### src/rtl/compare_n_bit_seq.sv
// Multi-cycle magnitude comparator: scans two WIDTH-bit operands CHUNK bits
// per clock, MSB chunk first, stopping at the first differing chunk.
module compare_n_bit_seq #(
  parameter int unsigned WIDTH = 8,
  parameter int unsigned CHUNK = 2
) (
  input  logic                                 clk,
  input  logic                                 rst_n,
  input  logic                                 start,
  input  logic                                 signed_mode,
  input  logic [WIDTH-1:0]                     a,
  input  logic [WIDTH-1:0]                     b,
  output logic                                 busy,
  output logic                                 done,
  output logic                                 eq,
  output logic                                 gt,
  output logic                                 lt,
  output logic [$clog2(WIDTH/CHUNK+1)-1:0]     cycles
);

  localparam int unsigned N  = WIDTH / CHUNK;
  localparam int unsigned IW = (N > 1) ? $clog2(N) : 1;
  localparam int unsigned CW = $clog2(N + 1);

  localparam logic [0:0] IDLE = 1'b0;
  localparam logic [0:0] RUN  = 1'b1;

  logic [0:0]                  state, state_n;
  logic [IW-1:0]               idx, idx_n;
  logic [N-1:0][CHUNK-1:0]     op_a, op_a_n;
  logic [N-1:0][CHUNK-1:0]     op_b, op_b_n;
  logic                        busy_n, done_n, eq_n, gt_n, lt_n;
  logic [CW-1:0]               cycles_n;
  logic [CHUNK-1:0]            chunk_a, chunk_b;
  logic [WIDTH-1:0]            sign_flip;

  // Flipping the sign bit maps two's-complement order onto unsigned order.
  assign sign_flip = {signed_mode, (WIDTH-1)'(0)};
  assign chunk_a   = op_a[idx];
  assign chunk_b   = op_b[idx];

  always_ff @(posedge clk or negedge rst_n) begin
    if (!rst_n) begin
      state  <= IDLE;
      idx    <= '0;
      op_a   <= '0;
      op_b   <= '0;
      busy   <= 1'b0;
      done   <= 1'b0;
      eq     <= 1'b0;
      gt     <= 1'b0;
      lt     <= 1'b0;
      cycles <= '0;
    end else begin
      state  <= state_n;
      idx    <= idx_n;
      op_a   <= op_a_n;
      op_b   <= op_b_n;
      busy   <= busy_n;
      done   <= done_n;
      eq     <= eq_n;
      gt     <= gt_n;
      lt     <= lt_n;
      cycles <= cycles_n;
    end
  end

  // Next-state and registered-output logic; results hold until next completion.
  always_comb begin
    state_n  = state;
    idx_n    = idx;
    op_a_n   = op_a;
    op_b_n   = op_b;
    busy_n   = busy;
    done_n   = 1'b0;
    eq_n     = eq;
    gt_n     = gt;
    lt_n     = lt;
    cycles_n = cycles;
    case (state)
      IDLE: begin
        if (start) begin
          op_a_n  = a ^ sign_flip;
          op_b_n  = b ^ sign_flip;
          idx_n   = IW'(N - 1);
          busy_n  = 1'b1;
          state_n = RUN;
        end
      end
      RUN: begin
        if (chunk_a != chunk_b) begin
          eq_n     = 1'b0;
          gt_n     = (chunk_a > chunk_b);
          lt_n     = (chunk_a < chunk_b);
          cycles_n = CW'(N) - CW'(idx);
          done_n   = 1'b1;
          busy_n   = 1'b0;
          state_n  = IDLE;
        end else if (idx == '0) begin
          eq_n     = 1'b1;
          gt_n     = 1'b0;
          lt_n     = 1'b0;
          cycles_n = CW'(N);
          done_n   = 1'b1;
          busy_n   = 1'b0;
          state_n  = IDLE;
        end else begin
          idx_n = idx - IW'(1);
        end
      end
      default: state_n = IDLE;
    endcase
  end

endmodule

### config.mk
export PLATFORM = asap7
export DESIGN_NAME = compare_n_bit_seq
export DESIGN_NICKNAME = d
export VERILOG_FILES = /design/src/rtl/compare_n_bit_seq.sv
export SDC_FILE = /design/constraint.sdc
export NUM_CORES = 1
export LEC_CHECK = 0
export ABC_AREA = 0
export BUFFER_PORTS_ARGS = -buffer_cell BUFx2_ASAP7_75t_R
export CELL_PAD_IN_SITES_DETAIL_PLACEMENT = 0
export CELL_PAD_IN_SITES_GLOBAL_PLACEMENT = 1
export CORE_MARGIN = 1
export CORE_UTILIZATION = 40
export CORNER = WC
export DETAILED_ROUTE_END_ITERATION = 10
export PLACE_DENSITY_LB_ADDON = 0.1
export SYNTH_ARGS = -nofsm -noshare
export SYNTH_HDL_FRONTEND = slang
export SYNTH_SLANG_ARGS = --single-unit
### constraint.sdc
# times in ps, capacitances in fF
create_clock -name clk -period 620 [get_ports clk]
set_input_delay 62 -clock clk [delete_from_list [all_inputs] [get_ports clk]]
set_output_delay 62 -clock clk [all_outputs]
set_load 1 [all_outputs]
Word-level counts from Yosys, hierarchy flattened. Cells that the tools add are included. W data, S select, Z words.

Register bits: 27. Bits of input ports: 20.

Add/subtract/negate cells: 2. $lt $le $gt $ge: 3. Equal/unequal tests: 5. Multiplexer cells: 25. Bitwise logic cells: 3. Reductions and logical operators: 6.

Operator list (count): $xor A8 B8 Y8 (2); $mux W1 (13); $mux W2 (5); $bmux W2 S2 (2); $mux W3 (2); $ne A2 B2 Y1 const B (3); $reduce_and A2 Y1 (3); $pmux W1 S2 (2); $pmux W2 S2 (1); $lt A2 B3 Y1 const B (1); $ne A3 B1 Y1 const B (1); $reduce_and A3 Y1 (1); $sub A3 B2 Y3 const A (1); $gt A2 B2 Y1 (1); $logic_not A2 Y1 (1); $lt A2 B2 Y1 (1); $ne A2 B2 Y1 (1); $reduce_bool A2 Y1 (1); $sub A2 B1 Y2 const B (1); $not A1 Y1 (1).

Logic depth before layout (Yosys ltp). Gate-level depths: netlist (run 1).

Depth after elaboration: 5. Depth in mapped cells: 9.

Worst setup path before layout (run 1). OpenSTA, ideal clock, no wires.

Path kind: flip-flop to flip-flop. Start point: reg idx[1]. End point: reg lt. Data arrival time: 446.8 ps. Required time: 582.2 ps. Path slack: 135.4 ps. Cell stages (with the launch flop): 9. Buffers on the path: 3. Path through: DFFASRHQNx1 BUFx12f BUFx12f OA211x2 OA211x2 OR4x2 OA21x2 BUFx6f AOI22x1.

Longest elaborated chain between the ends: 5.

RTL lines: from (decl) (RTL line 29) `logic [IW-1:0] idx, idx_n;`; from (signal assigned) (RTL line 56) `idx <= idx_n;`; $bmux W2 S2, on equally long branches (RTL line 39, 40); $mux W2, on equally long branches (RTL line 39, 40); $ne A2 B2 Y1 (RTL line 91) `if (chunk_a != chunk_b) begin`; $reduce_bool A2 Y1 (no line); $reduce_and A2 Y1 (no line); to (signal assigned) (RTL line 63) `lt <= lt_n;`; to (decl) (RTL line 17) `output logic lt,`.

Parallel ways exist; a longest one is shown, timed or not. The select of a mux whose other input is x is not followed. A chain may end at the register's enable or synchronous reset.

Worst setup path after layout (run 1).
Start point: reg idx[1]. End point: reg state.

Longest elaborated chain between the ends: 5.

RTL lines: $bmux W2 S2, on equally long branches (RTL line 39, 40); $mux W2, on equally long branches (RTL line 39, 40); $ne A2 B2 Y1 (RTL line 91); $mux W1 (*) (RTL line 91); $pmux W1 S2 (*) (RTL line 80) `case (state)`; net state_n (RTL line 28) `logic [0:0] state, state_n;`; to (signal assigned) (RTL line 55) `state <= state_n;`; to (decl) (RTL line 28).

The timed path passes the listed nets; every way through them passes the cells marked *. The select of a mux whose other input is x is not followed.

==> impl_metrics.ini, run 1 <==
[placed_design]
io_buffers = 27
post-place-ws_ps = 84.7
place.gp.congestion = 0.510
dp_hpwl_um = 268
placed_cells = 237

[power_and_ir_drop]
finalPower_mw = 0.215
power_frac_clock_pct = 7.7
p_per_area_nw_per_um2 = 8270
pwr-share-comb_pct = 52.8
p_int_mw = 0.135
switching_share_pct = 37.3
ir_drop_v = 0.00183
p_seq_share_pct = 39.5
power_leakage_nw = 220
power.switching_mw = 0.0802

[sta]
slew_headroom_pct = 42.7
finClkSkew_ps = 9.59
slew_viol_final = 0
tightest_slew_ps = 183
rsz0062_at_grt = no
setup_ws_ps = 74.3
min_period_ps = 546
fin_crit_sh_pct = 88.0
hold_violations = 0
timing.fmax_mhz = 1830
setup_viol = 0
finalSetupTns_ps = 0

[critical_path]
worstSetupStartpointType = flop
critPathCaptureType = flop
path_class = flop to flop
worstPathRequired_ps = 670
worstPathArrival_ps = 596
worstPathMaxFanout = 14

[floorplanning]
start_util_pct = 42.0
dieArea_um2 = 86.6
io_pins = 28
die_width_um = 9.30
core_um2 = 50.8
die_h_um = 9.30
rows = 26

[cts]
clockBufferDepth = 2
numClockSinks = 27
htree_levels = 1
cts_resized = 0
cts-buffers-inserted = 3
clkTransAtPathRegs_ps = 69
root_buffer = BUFx2
clock_latency_ps = 77
cts_tree = done

[cells_and_area]
nNetsFinal = 219
multiInputGateArea_um2 = 9.30
final_common_cell = BUFx2
final_cell_mix = 42 x BUFx2, 27 x DFFASRHQNx1, 27 x TIEHIx1
seq_area_um2 = 10.2
diodes = 0
drive_gt1_share_pct = 40.9
finalNonFillerCells = 250
post-route-util_pct = 51.2
area_growth_pct = 21.9
fill_cells = 288

[route]
wl_per_cell_um = 1.42
first_pass_iters = 2
viasPerCell = 5.59
wl_um = 356
wirelength_m2_um = 143
drc = 0
vias = 1397
drtIter0Drc = 44
wl_m4_um = 22
dr_wl_m3_um = 174
ant_nets = 0

[grt]
grt_pass1_wl_um = 588
gr-usage-all-layers_pct = 5.24
grt_start_max_net_pins = 28
grt_pass1_vias = 1331
grt_overflow = 0

[yosys]
seq_area_frac_synth_pct = 48.0
synthCells = 137
postSynthAreaPerCell_um2 = 0.156
ys_types = 29
yosysWarnings = 1
synthFlopType = DFFASRHQNx1
synth-seq-cells = 27
async_flop_share_pct = 100
syn-cell-area_um2 = 21.3

[flow_run]
cap_violations = 0

[min_path]
hp-class = input port to asynchronous set/reset pin

[status]
status = finished, final reports clean
==> sequential cells by signal (all words and copies together), names as in the netlist <==
name / flops
op_b: 8
busy: 1
lt: 1
gt: 1
cycles: 3
eq: 1
state: 1
idx: 2
op_a: 8
done: 1
==> routing by layer <==
metal / vias to the layer above / part of all wire (%) / track usage (%)
M1: 553 / - / -
M2: 767 / 40 / 11.4
M3: 61 / 49 / 10.5
M4: 16 / 6.2 / 1.36
M5: 0 / 4.5 / 2.35
M6: 0 / 0 / 0
M7: - / 0 / 0
==> synthesized netlist by cell type (2+ instances only) <==
| library cell | count | share of area [%] |
|---|---|---|
| DFFASRHQNx1 | 27 | 48 |
| AO21x1 | 16 | 6.6 |
| INVx1 | 14 | 2.9 |
| NAND2x1 | 10 | 4.1 |
| NOR2x1 | 10 | 4.1 |
| OA21x2 | 10 | 4.8 |
| AND2x2 | 8 | 3.3 |
| OA211x2 | 6 | 3.3 |
| AO211x2 | 5 | 5.5 |
| AND3x1 | 4 | 1.6 |
| BUFx2 | 3 | 1.0 |
| AOI211x1 | 2 | 1.6 |
| BUFx12f | 2 | 2.5 |
| BUFx6f | 2 | 1.4 |
| INVx2 | 2 | 0.55 |
| OAI21x1 | 2 | 1.1 |
| OR3x1 | 2 | 0.82 |
==> per-stage QoR <==
step                cell area (µm²)  hold slack (ps)
CTS                            25.4            0.869
global route                   26.0             2.75
detailed placement             25.1             85.0
floorplan                      22.5             33.8
finish                         26.0             7.43
global placement               25.1             84.5
==> cells by family after synthesis <==
kind of cell	after synthesis	synth area share [%]
simple gates	38	16.1
flops	27	48.0
buf+inv	23	8.27
compound gates	45	25.3
other cells	1	0.205
xor+xnor	2	1.50
fa+ha+maj	1	0.615
==> area by class of cell <==
type                            instances  area share [%]
Timing Repair Buffer                   38            10.6
Clock buffer                            4            1.12
Inverter                               16            2.80
Sequential cell                        27            39.3
Multi-Input combinational cell         86            35.7
Tie cell                               27            4.54
Tap cell                               52            5.83
==> worst paths after layout <==
| path | cells past startpoint | slack, ps | endpoint | startpoint |
|---|---|---|---|---|
| worst min register to register | 1 | 82 | cycles[1] | cycles[1] |
| worst max-delay path | 6 | 74 | state | idx[1] |
| max in group asynchronous | 1 | 569 | done | rst_n |
| min in group clk | 2 | 9 | op_b[5] | b[5] |
| worst max register to register | 6 | 74 | state | idx[1] |
| worst min-delay path | 1 | 7 | op_a[7] | rst_n |
==> worst max-delay path, cell delays in order (launching register included) <==
cell and delay [ps]:
DFFASRHQNx1 170, INVx2 62, AO211x2 51, OA211x2 57, OR4x2 90, NAND2x2 45, OA21x2 43
==> what timing repair did <==
item | 4_1_cts | 5_1_grt
endpoints found under the hold margin | 0 | 9
setup buffers | 0 | 0
setup endpoints to repair | 0 | 0
hold buffers | 0 | 9
==> power groups by stage <==
stage | combinational (mW) | clock (mW) | sequential (mW)
finish | 0.114 | 0.0166 | 0.0850
global route | 0.121 | 0.0180 | 0.0867
CTS | 0.114 | 0.0172 | 0.0855
detailed placement | 0.114 | 0 | 0.0868
global placement | 0.112 | 0 | 0.0868
floorplan | 0.110 | 0 | 0.0808
Note: power is estimated with default switching activity, not from simulation.
==> run 2, diff against run 1 <==
- clock period: 620 -> 450 ps (I/O delays scaled with it)
==> run 2 against run 1 <==
The flow now finishes with violations (negative setup slack). Final cell count grew 8.4%. Largest power group unchanged. Global-route usage grew 0.36 points. Clock skew shrank 1.3 ps. Core utilization grew 3.5 points. Clock-buffer cell count is the same. Design area grew 6.8%. Critical endpoint is now lt. Combinational power grew 62%. Worst hold slack lost 0.31 ps. Non-clock buffer count grew 21. Die area is the same.
==> impl_metrics.ini, run 2 (synthesized netlist as in run 1, its figures left out) <==
[cts]
htree_levels = 1
cts-buffers-inserted = 3
clock_latency_ps = 76
root_buffer = BUFx2
clockBufferDepth = 2
cts_tree = done
numClockSinks = 27
clkTransAtPathRegs_ps = 68

[sta]
min_period_ps = 478
finClkSkew_ps = 8.33
rsz0062_at_grt = yes
setup_viol = 10
slew_headroom_pct = 44.0
slew_viol_final = 0
timing.fmax_mhz = 2090
hold_violations = 0
hold_ws_ps = 7.11
setup_ws_ps = -27.8
fin_crit_sh_pct = 106
tightest_slew_ps = 179

[status]
violations = negative setup slack
status = finished with violations

[route]
first_pass_iters = 4
wl_per_cell_um = 1.30
wl_um = 353
ant_nets = 0
wl_m4_um = 19
vias = 1459
drtIter0Drc = 58
viasPerCell = 5.38
dr_wl_m3_um = 176
drc = 0
wirelength_m2_um = 140

[cells_and_area]
final_common_cell = BUFx2
final_cell_mix = 58 x BUFx2, 27 x DFFASRHQNx1, 27 x TIEHIx1
diodes = 0
fill_cells = 317
seq_area_um2 = 10.2
drive_gt1_share_pct = 46.6
nNetsFinal = 240
reg_top3 = op_a x8, op_b x8, cycles x3
area_growth_pct = 30.3
post-route-util_pct = 54.7
multiInputGateArea_um2 = 9.42
final_area_um2 = 27.8

[placed_design]
place.gp.congestion = 0.505
place_area_um2 = 26.2
io_buffers = 27
dp_hpwl_um = 271

[flow_run]
cap_violations = 0

[grt]
grt_pass1_vias = 1509
grt_start_max_net_pins = 28
gr-usage-all-layers_pct = 5.60
grt_overflow = 0
grt_pass1_wl_um = 641

[power_and_ir_drop]
ir_drop_v = 0.00213
p_per_area_nw_per_um2 = 11600
finalPower_mw = 0.323
power_leakage_nw = 257

[critical_path]
worstPathArrival_ps = 525
path_class = flop to flop
worstSetupStartpointType = flop
worstPathMaxFanout = 7
critPathCaptureType = flop
worstPathRequired_ps = 497

[floorplanning]
die_width_um = 9.30
rows = 26
core_um2 = 50.8
dieArea_um2 = 86.6
die_h_um = 9.30
io_pins = 28
start_util_pct = 42.0

[min_path]
hp-class = input port to flop
run 2: cell type report:
cell class / count / share of cell area (%)
flip-flops and latches: 27 / 36.8
multi-input cells: 86 / 33.9
repair buffers: 59 / 15.9
well taps: 52 / 5.45
tie cells: 27 / 4.25
inverters: 16 / 2.62
clock buffers: 4 / 1.05
run 2: worst max-delay path, cell delays in order (launching register included):
cell         delay [ps]
DFFASRHQNx1         121
BUFx6f               44
AND2x4               30
AO211x2              40
OA211x2              58
OR4x2                82
OA21x2               52
AOI22x1              23
run 2: final timing paths:
kind                        start  slack (ps)  endpoint  depth (start not counted)
setup reg to reg           idx[1]         -28        lt                          7
setup / recovery           idx[1]         -28        lt                          7
min in group asynchronous   rst_n          11   op_b[1]                          2
max in group asynchronous   rst_n         393        gt                          2
hold reg to reg              busy          82      busy                          1
hold / removal               a[4]           7   op_a[4]                          3
run 2: per-stage QoR:
step	TNS (ps)	setup slack [ps]	cells
after floorplan	-150	-28.3	163
after global placement	-130	-21.5	251
after detailed placement	-182	-27.3	251
after CTS	-239	-30.2	270
after global routing	-335	-40.9	271
final	-220	-27.8	271
run 2: routing by layer:
metal / GRT usage [%] / vias to the layer above / share of wire [%]
M7: 0 / - / 0
M6: 0 / 0 / 0
M5: 2.50 / 0 / 5.1
M4: 1.64 / 18 / 5.4
M3: 11.5 / 53 / 50
M2: 11.6 / 793 / 40
M1: - / 595 / -
run 2: power by group:
group	internal, mW	switching [mW]
clock	0.00708	0.0158
sequential	0.0956	0.0193
combinational	0.103	0.0816
run 2: what timing repair did:
| action | in CTS | in global routing |
|---|---|---|
| gates cloned | 1 | 0 |
| gates resized for setup | 3 | 0 |
| setup endpoints to repair | 10 | 10 |
| setup buffers | 2 | 1 |
| endpoints found under the hold margin | 38 | 0 |
| pin swaps | 1 | 1 |
| hold buffers | 12 | 0 |
